==> config.mk <==
export PLATFORM = asap7
export DESIGN_NAME = mod3_sampler
export DESIGN_NICKNAME = d
export VERILOG_FILES = /design/src/rtl/mod3_pkg.sv /design/src/rtl/mod3_byte.sv /design/src/rtl/mod3_sampler.sv
export SDC_FILE = /design/constraint.sdc
export NUM_CORES = 1
export LEC_CHECK = 0
export BUFFER_PORTS_ARGS = -buffer_cell BUFx2_ASAP7_75t_R
export CORE_AREA = 1 1 19.3 10.4
export CORNER = TC
export DETAILED_ROUTE_END_ITERATION = 8
export DIE_AREA = 0 0 20.3 11.4
export GPL_TIMING_DRIVEN = 0
export HOLD_SLACK_MARGIN = 15.0
export PLACE_DENSITY_LB_ADDON = 0.2
export REMOVE_ABC_BUFFERS = 1
export SETUP_SLACK_MARGIN = 40.0
export SLEW_MARGIN = 5
export SYNTH_ARGS = -nofsm -noshare
export SYNTH_HDL_FRONTEND = slang
export SYNTH_SLANG_ARGS = --single-unit
export TNS_END_PERCENT = 30
==> constraint.sdc <==
# times in ps, capacitances in fF
create_clock -name clk -period 310 [get_ports clk]
set_input_delay 46.5 -clock clk [delete_from_list [all_inputs] [get_ports clk]]
set_output_delay 46.5 -clock clk [all_outputs]
set_load 0.5 [all_outputs]
==> src/rtl/mod3_pkg.sv <==
`default_nettype none
// ============================================================================
//  Module      : mod3_pkg
//  Description : Shared types, residue encodings and sizing helper for the
//                mod-3 ternary sampler (signed output via MOD3_SIGNED_EN).
//  Revision    : 1.0  initial release
// ============================================================================
package mod3_pkg;

    typedef logic [1:0] coeff_t;

    localparam coeff_t MOD3_ZERO = 2'b00;
    localparam coeff_t MOD3_ONE  = 2'b01;
    localparam coeff_t MOD3_TWO  = 2'b10;
    localparam coeff_t MOD3_NEG1 = 2'b11;

    typedef enum logic [1:0] {
        IDLE  = 2'd0,
        RUN   = 2'd1,
        FLUSH = 2'd2,
        DONE  = 2'd3
    } sampler_state_t;

    function automatic int ceil_div(input int num, input int den);
        return (num + den - 1) / den;
    endfunction

endpackage
`default_nettype wire

==> src/rtl/mod3_byte.sv <==
`default_nettype none
// ============================================================================
//  Module      : mod3_byte
//  Description : Combinational byte mod 3 reducer; each nibble is reduced
//                separately (16 = 1 mod 3) and the two residues are folded.
//  Revision    : 1.0  initial release
// ============================================================================
module mod3_byte
    import mod3_pkg::*;
(
    input  logic [7:0] i_byte,
    output coeff_t     o_res
);

    function automatic logic [1:0] nib_mod3(input logic [3:0] n);
        case (n)
            4'd0, 4'd3, 4'd6, 4'd9, 4'd12, 4'd15: return 2'd0;
            4'd1, 4'd4, 4'd7, 4'd10, 4'd13:       return 2'd1;
            default:                              return 2'd2;
        endcase
    endfunction

    logic [2:0] w_sum;

    assign w_sum = {1'b0, nib_mod3(i_byte[7:4])} + {1'b0, nib_mod3(i_byte[3:0])};

    always_comb begin
        case (w_sum)
            3'd1, 3'd4: o_res = MOD3_ONE;
            3'd2:       o_res = MOD3_TWO;
            default:    o_res = MOD3_ZERO;
        endcase
    end

endmodule
`default_nettype wire

==> src/rtl/mod3_sampler.sv <==
`default_nettype none
// ============================================================================
//  Module      : mod3_sampler
//  Description : Streaming ternary sampler: bytes -> mod-3 coefficients,
//                one s1 register stage, packer, valid/ready output word.
//                Define MOD3_SIGNED_EN for centred two's complement output.
//  Revision    : 1.0  initial release
// ============================================================================
module mod3_sampler
    import mod3_pkg::*;
#(
    parameter int LANES      = 2,
    parameter int OUT_COEFFS = 10,
    parameter int N_COEFF    = 700
) (
    input  logic                    clk,
    input  logic                    rst,
    input  logic                    start,
    input  logic [8*LANES-1:0]      in_data,
    input  logic                    in_valid,
    output logic                    in_ready,
    output logic [2*OUT_COEFFS-1:0] out_data,
    output logic                    out_valid,
    input  logic                    out_ready,
    output logic                    out_last,
    output logic                    busy,
    output logic                    done
);

    localparam int N_WORDS = ceil_div(N_COEFF, OUT_COEFFS);
    localparam int CNT_W   = $clog2(N_COEFF + 1);
    localparam int FILL_W  = $clog2(OUT_COEFFS + 1);
    localparam int FW1     = FILL_W + 1;
    localparam int WORD_W  = $clog2(N_WORDS + 1);

    sampler_state_t          r_state;
    logic [CNT_W-1:0]        r_accept_cnt;
    logic                    r_s1_valid;
    logic [2*LANES-1:0]      r_s1_data;
    logic [2*LANES-1:0]      w_res;
    logic [FILL_W-1:0]       r_fill;
    logic [FILL_W-1:0]       w_base;
    logic [FILL_W-1:0]       w_fill_next;
    logic [2*OUT_COEFFS-1:0] r_pk_data;
    logic [2*OUT_COEFFS-1:0] w_pk_next;
    logic [WORD_W-1:0]       r_word_cnt;
    logic                    r_out_valid;
    logic                    r_out_last;
    logic [2*OUT_COEFFS-1:0] r_out_data;

    logic w_out_free;
    logic w_full;
    logic w_room;
    logic w_xfer;
    logic w_s1_move;
    logic w_accept;
    logic w_restart;

    for (genvar j = 0; j < LANES; j++) begin : g_lane
        coeff_t w_raw;
        mod3_byte u_byte (
            .i_byte (in_data[8*j +: 8]),
            .o_res  (w_raw)
        );
`ifdef MOD3_SIGNED_EN
        assign w_res[2*j +: 2] = (w_raw == MOD3_TWO) ? MOD3_NEG1 : w_raw;
`else
        assign w_res[2*j +: 2] = w_raw;
`endif
    end

    assign w_out_free = ~r_out_valid | out_ready;
    assign w_full     = (r_fill == FILL_W'(OUT_COEFFS));
    assign w_room     = ({1'b0, r_fill} + FW1'(LANES)) <= FW1'(OUT_COEFFS);
    // A short tail is only flushed once s1 has drained, so it really is the tail.
    assign w_xfer     = w_out_free &
                        (w_full | ((r_state == FLUSH) & (r_fill != '0) & ~r_s1_valid));
    assign w_s1_move  = r_s1_valid & (w_room | w_xfer);
    assign in_ready   = (r_state == RUN) & (r_accept_cnt < CNT_W'(N_COEFF)) &
                        (~r_s1_valid | w_s1_move);
    assign w_accept   = in_valid & in_ready;
    assign w_restart  = start & ((r_state == IDLE) | (r_state == DONE));

    always_comb begin
        w_base    = w_xfer ? '0 : r_fill;
        w_pk_next = w_xfer ? '0 : r_pk_data;
        if (w_s1_move) begin
            for (int j = 0; j < LANES; j++) begin
                w_pk_next[2*(int'(w_base) + j) +: 2] = r_s1_data[2*j +: 2];
            end
        end
        w_fill_next = w_s1_move ? (w_base + FILL_W'(LANES)) : w_base;
    end

    always_ff @(posedge clk) begin
        if (rst) begin
            r_state      <= IDLE;
            r_accept_cnt <= '0;
            r_s1_valid   <= 1'b0;
            r_s1_data    <= '0;
            r_fill       <= '0;
            r_pk_data    <= '0;
            r_word_cnt   <= '0;
            r_out_valid  <= 1'b0;
            r_out_last   <= 1'b0;
            r_out_data   <= '0;
        end else if (w_restart) begin
            r_state      <= RUN;
            r_accept_cnt <= '0;
            r_s1_valid   <= 1'b0;
            r_s1_data    <= '0;
            r_fill       <= '0;
            r_pk_data    <= '0;
            r_word_cnt   <= '0;
            r_out_valid  <= 1'b0;
            r_out_last   <= 1'b0;
            r_out_data   <= '0;
        end else begin
            case (r_state)
                RUN:     if (r_accept_cnt == CNT_W'(N_COEFF)) r_state <= FLUSH;
                FLUSH:   if (r_out_valid & out_ready & r_out_last) r_state <= DONE;
                default: r_state <= r_state;
            endcase

            if (w_accept) begin
                r_accept_cnt <= r_accept_cnt + CNT_W'(LANES);
            end

            if (w_accept) begin
                r_s1_valid <= 1'b1;
                r_s1_data  <= w_res;
            end else if (w_s1_move) begin
                r_s1_valid <= 1'b0;
            end

            r_fill    <= w_fill_next;
            r_pk_data <= w_pk_next;

            if (w_xfer) begin
                r_out_valid <= 1'b1;
                r_out_data  <= r_pk_data;
                r_out_last  <= (r_word_cnt == WORD_W'(N_WORDS - 1));
                r_word_cnt  <= r_word_cnt + 1'b1;
            end else if (out_ready) begin
                r_out_valid <= 1'b0;
                r_out_last  <= 1'b0;
            end
        end
    end

    assign out_data  = r_out_data;
    assign out_valid = r_out_valid;
    assign out_last  = r_out_last;
    assign busy      = (r_state == RUN) | (r_state == FLUSH);
    assign done      = (r_state == DONE);

endmodule
`default_nettype wire

Yosys cells after proc, flatten, opt, wreduce, memory -nomap -nowiden. Memories as Yosys holds them, arrays and structs flattened. Index checks and enable logic that the tools add are counted.

Eq/ne operators: 16. Add/subtract/negate cells: 9. Bitwise gates (word level): 18. Order comparisons: 2. Shifts and indexed selects: 4. Reduce and logical (&&, ||, !) cells: 11. Multiplexer cells: 17.

Operator list (number): 2-bit by 33-bit variable shift with 20-bit output (first input constant) (2); 2-bit by 33-bit variable part select with 20-bit output (2); 20-bit bitwise mux (2); 20-bit 2-to-1 mux (2); 5-bit negator with 33-bit output (1); 6-bit negator with 33-bit output (1); 2-bit case mux with 2 select lines (3); 10-bit by 2-bit adder with 10-bit output (second input constant) (1); 1-bit bitwise AND (10); 10-bit equality test (second input constant) (1); 10-bit less-than comparator (second input constant) (1); 4-bit 2-to-1 mux (2); 7-bit by 1-bit adder with 7-bit output (second input constant) (1); 7-bit equality test (second input constant) (1); 2-bit by 2-bit adder with 3-bit output (2); 3-bit by 1-bit equality test with 1-bit output (second input constant) (2); 3-bit by 2-bit equality test with 1-bit output (second input constant) (2); 3-bit equality test (second input constant) (2); 1-bit 2-to-1 mux (6); 1-bit bitwise OR (6); 3-bit AND reduction (2); 2-bit nonzero test (3); 2-bit OR reduction (3); 4-bit by 1-bit adder with 5-bit output (second input constant) (1); 15 further kinds (18).

Memories kept: 4. Word-level logic and storage cells: 92. Register bits: 70. Input port bits: 21. Bits in read-only memories: 128. Output and inout port bits: 25.

Memory list: (no name shown) (depth 16, width 2, rd ports 1, clocked after Yosys merged registers in 0, write ports 0, line mod3_byte.sv:16) `case (n)`; (no name shown) (depth 16, width 2, rd ports 1, clocked after Yosys merged registers in 0, write ports 0, line mod3_byte.sv:16); (no name shown) (depth 16, width 2, rd ports 1, clocked after Yosys merged registers in 0, write ports 0, line mod3_byte.sv:16); (no name shown) (depth 16, width 2, rd ports 1, clocked after Yosys merged registers in 0, write ports 0, line mod3_byte.sv:16).

Depth between registers and ports, before layout. Gate-level depths: netlist (run 1).

Word-level depth: 11. Mapped depth: 8. Mapped depth without buffers: 6.

Cells and area by module. From an unflattened synthesis (run 1), not the netlist that was laid out.

Cell total of the unflattened synthesis: 528. Area total of the unflattened synthesis: 63.029 sq um.

Modules (own cells, without submodules): mod3_sampler (area each 51.336 sq um, cells an instance 402, sequential area each 20.120 sq um, times used 1); mod3_byte (area each 5.847 sq um, cells an instance 63, sequential area each 0.000 sq um, times used 2).

Least setup slack after synthesis (run 1). No wires, ideal clock.

Path kind: register to register. Start: register r_fill[2]. End: register r_accept_cnt[4]. Path slack: -7.2 ps. Setup time: 14.9 ps. Cell stages (with the launch flop): 8. Arrival: 302.3 ps. Cells stage by stage: DFFHQNx1 -> AND2x4 -> AOI211x1 -> OR5x1 -> BUFx6f -> OR4x1 -> XOR2x2 -> AND2x4.

Word-level cells in the longest chain between the ends: 10.

RTL lines: start: declaration (line mod3_sampler.sv:41) `logic [FILL_W-1:0] r_fill;`; start signal: assignment (line mod3_sampler.sv:136) `r_fill <= w_fill_next;`; branches (longest 5 deep; another with 4-bit by 2-bit adder with 5-bit output); 1-bit bitwise OR * (line mod3_sampler.sv:78) `assign w_s1_move = r_s1_valid & (w_room | w_xfer);`; 1-bit bitwise AND * (line mod3_sampler.sv:78); 1-bit bitwise OR * (line mod3_sampler.sv:80) `(~r_s1_valid | w_s1_move);`; 1-bit bitwise AND * (line mod3_sampler.sv:79) `assign in_ready = (r_state == RUN) & (r_accept_cnt < CNT_W'(N_COEFF)) &`; 1-bit bitwise AND * (line mod3_sampler.sv:81) `assign w_accept = in_valid & in_ready;`; end signal: assignment (line mod3_sampler.sv:126) `r_accept_cnt <= r_accept_cnt + CNT_W'(LANES);`; end: declaration (line mod3_sampler.sv:37) `logic [CNT_W-1:0] r_accept_cnt;`.

Every way passes the cells marked *. A chain may end at the register's enable or synchronous reset.

Worst setup path in the final report (run 1).
Start: register r_fill[2]. End: register r_word_cnt[4].

Word-level cells in the longest chain between the ends: 5.

RTL lines: 4-bit nonzero test (line mod3_sampler.sv:77) `(w_full | ((r_state == FLUSH) & (r_fill != '0) & ~r_s1_valid));`; 1-bit bitwise AND (2 in series) (line mod3_sampler.sv:77); 1-bit bitwise OR * (line mod3_sampler.sv:77); 1-bit bitwise AND * (line mod3_sampler.sv:76) `assign w_xfer = w_out_free &`; end signal: assignment (line mod3_sampler.sv:143) `r_word_cnt <= r_word_cnt + 1'b1;`; end: declaration (line mod3_sampler.sv:46) `logic [WORD_W-1:0] r_word_cnt;`.

Every way passes the cells marked *; elsewhere a longest branch is shown, timed or not.

==> impl_metrics.csv, run 1 <==
group,metric,value,unit
status,status,"finished with violations",
status,violations,"negative setup slack",
power_and_ir_drop,worst_ir_drop_vdd,0.00314,V
power_and_ir_drop,sw_frac_of_total,26.2,%
hold_path,hp-class,"input port to flip-flop",
job,max-cap-violations,0,
clock_network,cts.clk_slew.worst_paths,24,ps
synth,synth_top_area_share,28.3,%
critical_path,required,362,ps
floorplanning,start_util,42.4,%
clock_network,ctsLongestPathBuffers,2,
route,drt-m2-wl,699,µm
route,wl_per_cell,2.18,µm
synth,netlist_area,71.0,µm²
placed_design,hpwl,1110,µm
sta,min_period,322,ps
global_routing,grt.total_usage,8.19,%
critical_path,critical_path_arrival,373,ps
sta,fin_crit_sh,104,%
synth,synth_largest_area_cell,"DFFHQNx1",
power_and_ir_drop,leakagePower,86.3,nW
floorplanning,die_h,11.4,µm
global_routing,grt_pass1_wl,2520,µm
clock_network,cts_hold_buf,0,
placed_design,dp_cells,665,
sta,fin_ws,-11.7,ps
clock_network,cts_tree,"built",
synth,synthTopCellsByCount,"DFFHQNx1 (69), INVx1 (67), AND3x1 (48), NAND2x1 (48), AND2x2 (39)",
sta,max_slew_margin,62.7,%
global_routing,grt_max_degree,23,
route,wl_m3,673,µm
power_and_ir_drop,p_sw,0.159,mW
placed_design,io_buffers,45,
power_and_ir_drop,intPower,0.446,mW
placed_design,place_congestion,0.595,
power_and_ir_drop,pwr_density_cell,7300,nW/µm²
sta,tightestPinTransition,119,ps
critical_path,worstPathMaxFanout,5,
power_and_ir_drop,clockPowerShare,38.8,%
route,routed_wl,1590,µm
cells_and_area,diodes,0,
route,vias,5782,
power_and_ir_drop,p_seq_share,44.1,%
synth,ys_ff_latch,69,
synth,async_reset_ff_share,0,%
placed_design,dp_slack,-80.3,ps
synth,synth-main-ff-cell,"DFFHQNx1",
power_and_ir_drop,combPwrFrac,17.1,%
route,top_layer,"M5",
clock_network,htree_levels,3,
clock_network,ctsRootBufferMaster,"BUFx4",
floorplanning,fp.coreArea,168,µm²
cells_and_area,finalNonFillerCells,727,
sta,fin_tns_setup,-63.5,ps
cells_and_area,area_growth,16.8,%
route,firstDrtPassIters,4,
critical_path,cp-start-kind,"flip-flop",
route,m4_length,190,µm
synth,synth_area_leaders,"DFFHQNx1 (28%), AND3x1 (5.9%), NAND2x1 (5.9%)",
global_routing,grt_pass1_vias,5135,
route,ant_nets,0,
critical_path,path_class,"flip-flop to flip-flop",
sta,setup_viol,15,
critical_path,cp-end-kind,"flip-flop",
floorplanning,rows,34,
floorplanning,die-area,231,µm²
placed_design,placedInstanceArea,74.1,µm²
cells_and_area,drive_gt1_share,43.2,%
sta,max_freq,3.11,GHz
cells_and_area,final_nets,676,
sta,finClkSkew,3.91,ps
clock_network,cts_sinks,69,
clock_network,numCtsBuffers,9,
floorplanning,die_w,20.3,µm
route,vias_per_cell,7.95,
sta,slew_violations,0,
synth,synth_cell_types,39,
route,drt_iter0_markers,147,
synth,syn_area_per_cell,0.122,µm²
synth,synth_most_common_cell,"DFFHQNx1",
sta,final_hold_viol_count,0,
synth,yosys_warnings,1,
clock_network,clkLatencyLatePin,63,ps
power_and_ir_drop,total_power,0.605,mW
global_routing,overflow,0,
route,drc,0,
floorplanning,ioPinCount,46,
sta,rsz0062_at_grt,"true",
synth,ys_seq_area_share,28.3,%
cells_and_area,final_area,83.0,µm²
synth,syn_inst,584,
cell type report:
cell class	instances	area (µm²)
Clock buffer	12	2.00
Fill cell	883	84.6
Tap cell	68	1.98
Clock inverter	3	0.248
Multi-Input combinational cell	411	46.1
Inverter	68	3.05
Timing Repair Buffer	96	9.33
Sequential cell	69	20.2
power groups by stage:
stage	logic (mW)	clock network, mW	registers [mW]
global route	0.108	0.245	0.267
detailed placement	0.0959	0	0.278
global placement	0.0929	0	0.278
floorplan	0.0708	0	0.278
finish	0.104	0.235	0.267
CTS	0.102	0.237	0.267
state kept, by name, indices dropped and copies added (netlist names):
name,flops
r_s1_data,4
out_last,1
r_accept_cnt,9
out_valid,1
r_word_cnt,7
r_state,2
r_pk_data,20
out_data,20
r_s1_valid,1
r_fill,4
placed cells by master, fill, tap and decap left out, types with 15 or more instances in the layout:
master     n
OR3x1     31
NOR2x1    15
OA21x2    25
AND3x1    48
DFFHQNx1  63
XNOR2x2   15
AO21x1    22
NAND2x2   17
AND4x1    25
BUFx3     33
INVx1     66
AND2x2    39
BUFx2     44
NAND2x1   31
OA211x2   27
worst max-delay path: stages, from the launching register on:
cell and delay [ps]:
DFFHQNx1 63, BUFx3 28, AND4x1 23, OR3x2 41, AO21x2 35, OR5x1 61, XOR2x2 38, AND2x2 19
logic make-up after synthesis:
family | synth area share, %
buf+inv | 8.52
flops | 28.3
simple gates | 32.1
xor+xnor | 4.29
compound gates | 26.8
path summary, 6_finish.rpt:
kind	slack (ps)	end	cells past startpoint	startpoint
worst max-delay path	-12	r_word_cnt[4]	7	r_fill[2]
worst min-delay path	24	r_state[0]	3	rst
worst max register to register	-12	r_word_cnt[4]	7	r_fill[2]
worst min register to register	57	r_accept_cnt[9]	1	r_accept_cnt[9]
per-stage QoR:
stage / hold slack (ps) / util, %
after CTS: 23.0 / 48.7
after floorplan: 54.5 / -
after global placement: 56.1 / 43.7
after detailed placement: 57.0 / 44.2
after global routing: 22.9 / 49.5
final: 24.4 / 49.5
per-layer routing:
metal | GRT usage [%] | vias to the layer above
M2 | 22.2 | 3134
M7 | 0 | -
M1 | - | 2220
M6 | 0 | 0
M4 | 3.28 | 40
M3 | 13.7 | 388
M5 | 1.08 | 0
timing repair:
| action | in CTS | in global routing |
|---|---|---|
| gates resized for setup | 44 | 5 |
| setup endpoints to repair | 67 | 67 |
| setup buffers | 33 | 12 |
| pin swaps | 44 | 19 |
| cloned | 2 | 0 |
(Power assumes the default switching activity.)
==> inputs of run 2 (changes only) <==
- CTS_BUF_LIST: default -> BUFx16f_ASAP7_75t_R
- CTS_CLUSTER_DIAMETER: default -> 5
==> run 2 against run 1 <==
Wire length decreased by 0.95%. Worst setup slack gained 11 ps. Highest routed layer unchanged. Flip-flop and latch count is the same. Count of clock-buffer cells in the layout is 1 lower. Maximum frequency rose by 3.6%. The run still ends with negative setup slack unresolved.
==> impl_metrics.csv, run 2 (synthesized netlist as in run 1, its figures left out) <==
group,metric,value,unit
status,status,"finished with violations",
status,violations,"negative setup slack",
placed_design,placedInstanceArea,74.1,µm²
critical_path,r2r_slack,-0.6,ps
job,max-cap-violations,0,
cells_and_area,mostFrequentLayoutCells,"INVx1 (65), DFFHQNx1 (62), NAND2x1 (46)",
cells_and_area,final_nets,665,
floorplanning,die_w,20.3,µm
critical_path,rr_worst_depth,6,
floorplanning,rows,34,
power_and_ir_drop,sw_frac_of_total,24.5,%
route,wl_per_cell,2.19,µm
sta,fin_ws,-0.566,ps
critical_path,path_buf_inv,0,
sta,max_slew_margin,63.2,%
sta,rsz0062_at_grt,"true",
route,drt_iter0_markers,134,
floorplanning,die_h,11.4,µm
global_routing,overflow,0,
sta,finClkSkew,3.98,ps
hold_path,hp-class,"input port to flip-flop",
route,wl_m3,656,µm
critical_path,cp-start-kind,"flip-flop",
route,routed_wl,1570,µm
floorplanning,ioPinCount,46,
placed_design,hpwl,1110,µm
power_and_ir_drop,pwr_density_cell,9030,nW/µm²
cells_and_area,diodes,0,
critical_path,path_class,"flip-flop to flip-flop",
sta,fin_crit_sh,100,%
cells_and_area,final_area,82.5,µm²
global_routing,grt_max_degree,23,
cells_and_area,n_fill_cell,879,
sta,final_hold_viol_count,0,
power_and_ir_drop,p_seq_share,36.5,%
cells_and_area,area_growth,16.2,%
critical_path,cpPeakStageDelay,69,ps
sta,max_freq,3.22,GHz
placed_design,place_congestion,0.595,
clock_network,ctsLongestPathBuffers,2,
clock_network,cts.clk_slew.worst_paths,11,ps
power_and_ir_drop,leakagePower,84.4,nW
sta,tightestPinTransition,118,ps
floorplanning,fp.coreArea,168,µm²
route,vias,5723,
cells_and_area,layout_commonest_cell,"INVx1",
critical_path,startpoint,"r_fill[0]",
floorplanning,die-area,231,µm²
critical_path,crit_family,"simple AND/OR/NAND/NOR gates",
critical_path,cp-endpoint,"r_accept_cnt[4]",
critical_path,critical_path.cell_chain,"AND2x4, AOI211x1, OR5x2, OR4x1, XOR2x2, AND2x4",
sta,fin_tns_setup,-0.566,ps
power_and_ir_drop,clockPowerShare,49.9,%
critical_path,r2r_start,"r_fill[0]",
global_routing,grt_pass1_vias,5103,
route,m4_length,172,µm
placed_design,io_buffers,45,
clock_network,cts_sinks,69,
route,ant_nets,0,
critical_path,crit_cells,6,
power_and_ir_drop,total_power,0.745,mW
clock_network,ctsRootBufferMaster,"BUFx16f",
clock_network,clkLatencyLatePin,48,ps
critical_path,slowest_stage,"OR5x2",
route,firstDrtPassIters,4,
critical_path,critical_path_arrival,346,ps
placed_design,dp_slack,-80.3,ps
sta,setup_viol,1,
floorplanning,start_util,42.4,%
critical_path,timing.rr.end,"r_accept_cnt[4]",
route,vias_per_cell,7.99,
power_and_ir_drop,combPwrFrac,13.6,%
route,drt-m2-wl,717,µm
critical_path,cp-end-kind,"flip-flop",
sta,min_period,311,ps
power_and_ir_drop,p_sw,0.182,mW
clock_network,cts_hold_buf,0,
clock_network,htree_levels,3,
global_routing,grt.total_usage,8.13,%
route,drc,0,
critical_path,cpMostUsedCell,"AND2x4",
clock_network,cts_tree,"built",
cells_and_area,drive_gt1_share,40.9,%
clock_network,numCtsBuffers,9,
sta,slew_violations,0,
power_and_ir_drop,intPower,0.563,mW
power_and_ir_drop,worst_ir_drop_vdd,0.00568,V
critical_path,worstPathMaxFanout,5,
critical_path,required,345,ps
global_routing,grt_pass1_wl,2500,µm
## run 2: cell types whose count changed in the layout (fill, tap and decap cells not counted), moves of 2 or more
cell and delta:
AND3x1 -3, AND3x4 +3, BUFx16f +11, BUFx24 -2, BUFx3 -3, BUFx4 -9, BUFx6f -9, INVx2 +3
NAND2x1 +15, NAND2x2 -15
## run 2: cell type report
class / count / area, µm² / area share, %
inverters: 68 / 3.02 / 3.66
repair buffers: 85 / 7.81 / 9.47
clock inverters: 4 / 0.306 / 0.371
flip-flops and latches: 69 / 20.2 / 24.5
multi-input cells: 411 / 45.6 / 55.3
well taps: 68 / 1.98 / 2.40
clock buffers: 11 / 3.53 / 4.28
## run 2: worst min-delay path by stage
| stage | start | endpoint | slack, ps | cells after the start |
|---|---|---|---|---|
| floorplan | r_accept_cnt[9] | r_accept_cnt[9] | 55 | 1 |
| global placement | r_accept_cnt[9] | r_accept_cnt[9] | 56 | 1 |
| detailed placement | r_accept_cnt[9] | r_accept_cnt[9] | 57 | 1 |
| CTS | rst | r_state[0] | 43 | 3 |
| global route | rst | r_state[0] | 46 | 3 |
| finish | rst | r_state[0] | 47 | 3 |
## run 2: per-layer routing
metal	vias up	track usage, %	part of all wire, %
M6	0	0	0
M5	0	1.23	1.5
M2	3135	22.5	46
M4	37	2.69	11
M7	-	0	0
M1	2198	-	-
M3	353	13.5	42
## run 2: stage by stage
step	utilization (%)	cells	hold WS, ps
finish	49.2	716	47.0
floorplan	-	547	54.5
CTS	48.5	707	43.2
detailed placement	44.2	665	57.0
global placement	43.7	660	56.1
global route	49.2	716	46.3
## run 2: worst reg2reg max path: stages (launching register included)
cell and delay, ps:
DFFHQNx2 68, AND2x4 27, AOI211x1 27, OR5x2 70, OR4x1 51, XOR2x2 39
AND2x4 18
## run 2: power groups by stage
stage                     sequential [mW]  combinational (mW)  clock (mW)
final                               0.272               0.101       0.372
after global routing                0.272               0.106       0.384
after CTS                           0.272              0.0997       0.373
after detailed placement            0.278              0.0959           0
after global placement              0.278              0.0929           0
after floorplan                     0.278              0.0708           0
## run 2: what timing repair did
| item | 4_1_cts | 5_1_grt |
|---|---|---|
| setup endpoints to repair | 66 | 63 |
| cloned | 2 | 0 |
| pin swaps | 29 | 23 |
| setup buffers | 25 | 9 |
| resized for setup | 21 | 7 |
==> inputs of run 3 (changes only) <==
- CORE_AREA: 1 1 19.3 10.4 -> 1.5 1.5 19.8 10.9
- DIE_AREA: 0 0 20.3 11.4 -> 0 0 21.3 12.4
==> run 3 against run 2 <==
The flow now finishes without violations. Worst setup slack improved by 3.1 ps. Global-route usage is 1.2 points lower. Maximum frequency is 0.99% higher. Combinational power about the same. Critical path type unchanged. Critical endpoint is now r_word_cnt[4]. Largest cell class unchanged. Largest power group unchanged.
==> impl_metrics.csv, run 3 (synthesized netlist as in run 1, its figures left out) <==
group,metric,value,unit
cells_and_area,final_nets,673,
critical_path,cp-end-kind,"flip-flop",
sta,tightestPinTransition,121,ps
global_routing,grt_pass1_wl,2420,µm
route,firstDrtPassIters,4,
cells_and_area,mostFrequentLayoutCells,"INVx1 (66), DFFHQNx1 (62), NAND2x1 (47), AND3x1 (47), BUFx2 (44)",
route,ant_nets,0,
floorplanning,start_util,42.4,%
placed_design,hpwl,1090,µm
sta,max_slew_margin,62.3,%
sta,slew_violations,0,
sta,setup_viol,0,
global_routing,grt_pass1_vias,4917,
power_and_ir_drop,total_power,0.723,mW
route,vias_per_cell,7.79,
power_and_ir_drop,pwr_density_cell,8750,nW/µm²
cells_and_area,layout_commonest_cell,"INVx1",
sta,final_hold_viol_count,0,
cells_and_area,diodes,0,
status,status,"complete, no violations",
floorplanning,fp.coreArea,168,µm²
global_routing,overflow,0,
placed_design,place_congestion,0.571,
critical_path,cp-start-kind,"flip-flop",
placed_design,io_buffers,45,
critical_path,required,346,ps
critical_path,path_class,"flip-flop to flip-flop",
job,max-cap-violations,0,
floorplanning,rows,34,
clock_network,numCtsBuffers,9,
clock_network,ctsRootBufferMaster,"BUFx16f",
route,wl_per_cell,2.10,µm
clock_network,clkLatencyLatePin,48,ps
route,routed_wl,1530,µm
clock_network,cts_sinks,69,
sta,timing.hold.ws,44.9,ps
route,drt_iter0_markers,200,
power_and_ir_drop,leakagePower,84.9,nW
floorplanning,die-area,264,µm²
sta,min_period,308,ps
clock_network,htree_levels,3,
cells_and_area,area_growth,16.3,%
global_routing,grt_max_degree,24,
route,drc,0,
clock_network,ctsLongestPathBuffers,2,
global_routing,grt.total_usage,6.96,%
sta,max_freq,3.25,GHz
sta,finClkSkew,3.93,ps
floorplanning,die_w,21.3,µm
hold_path,hp-class,"input port to flip-flop",
sta,fin_crit_sh,99.2,%
critical_path,worstPathMaxFanout,5,
clock_network,cts_tree,"built",
route,vias,5645,
sta,fin_tns_setup,0,ps
sta,rsz0062_at_grt,"true",
power_and_ir_drop,worst_ir_drop_vdd,0.00362,V
floorplanning,ioPinCount,46,
clock_network,cts.clk_slew.worst_paths,10,ps
cells_and_area,drive_gt1_share,40.8,%
critical_path,critical_path_arrival,343,ps
floorplanning,die_h,12.4,µm
==> run 3: cell types whose count changed in the layout (fill, tap and decap cells not counted), moves of 2 or more <==
cell	previous run	this run
BUFx3	30	38
AND3x1	45	47
AND3x4	3	1
BUFx10	3	5
BUFx12f	2	0
INVx2	4	2
NOR2x1	15	17
NOR2x2	2	0
==> run 3: path summary, 6_finish.rpt <==
path,startpoint,depth (start not counted),end,slack (ps)
min reg2reg,r_accept_cnt[9],1,r_accept_cnt[9],57
max,r_fill[0],6,r_word_cnt[4],2
max reg2reg,r_fill[0],6,r_word_cnt[4],2
min,rst,3,r_state[0],45
==> run 3: cell type report <==
class | count | area (µm²)
clock buffers | 10 | 3.21
clock inverters | 6 | 0.437
fillers | 837 | 85.0
inverters | 68 | 3.08
multi-input cells | 411 | 45.2
flip-flops and latches | 69 | 20.2
well taps | 68 | 1.98
repair buffers | 93 | 8.43
==> run 3: critical path: stages (launching register included) <==
cell,delay [ps]
DFFHQNx2,67
AND4x1,29
OR3x2,42
AO21x2,37
OR5x1,60
XOR2x2,38
AND2x2,19
==> run 3: report_power, final <==
group | switching, mW | internal [mW] | total [mW]
combinational | 0.0537 | 0.0461 | 0.0999
clock | 0.123 | 0.228 | 0.351
sequential | 0.00307 | 0.269 | 0.272
==> run 3: metal layers <==
layer | vias up | track usage, % | wire (µm)
M1 | 2215 | - | -
M2 | 3018 | 18.7 | 696
M3 | 378 | 10.8 | 604
M4 | 34 | 3.47 | 198
M5 | 0 | 1.25 | 26
M6 | 0 | 0 | 0
M7 | - | 0 | 0
==> run 3: repair_timing <==
action                     CTS  global route
hold buffers                 0             0
setup buffers               30            13
setup endpoints to repair   66            65
pin swaps                   19            18
gates cloned                 1             0
resized for setup           18             4
==> run 3: metrics by stage <==
| stage | std cells | util, % | setup WS (ps) | area [µm²] |
|---|---|---|---|---|
| after floorplan | 547 | - | -137 | 67.9 |
| after global placement | 660 | 43.7 | -188 | 73.2 |
| after detailed placement | 665 | 44.3 | -82.2 | 74.2 |
| after CTS | 712 | 48.4 | 3.36 | 81.2 |
| after global routing | 725 | 49.3 | -2.25 | 82.6 |
| final | 725 | 49.3 | 2.49 | 82.6 |
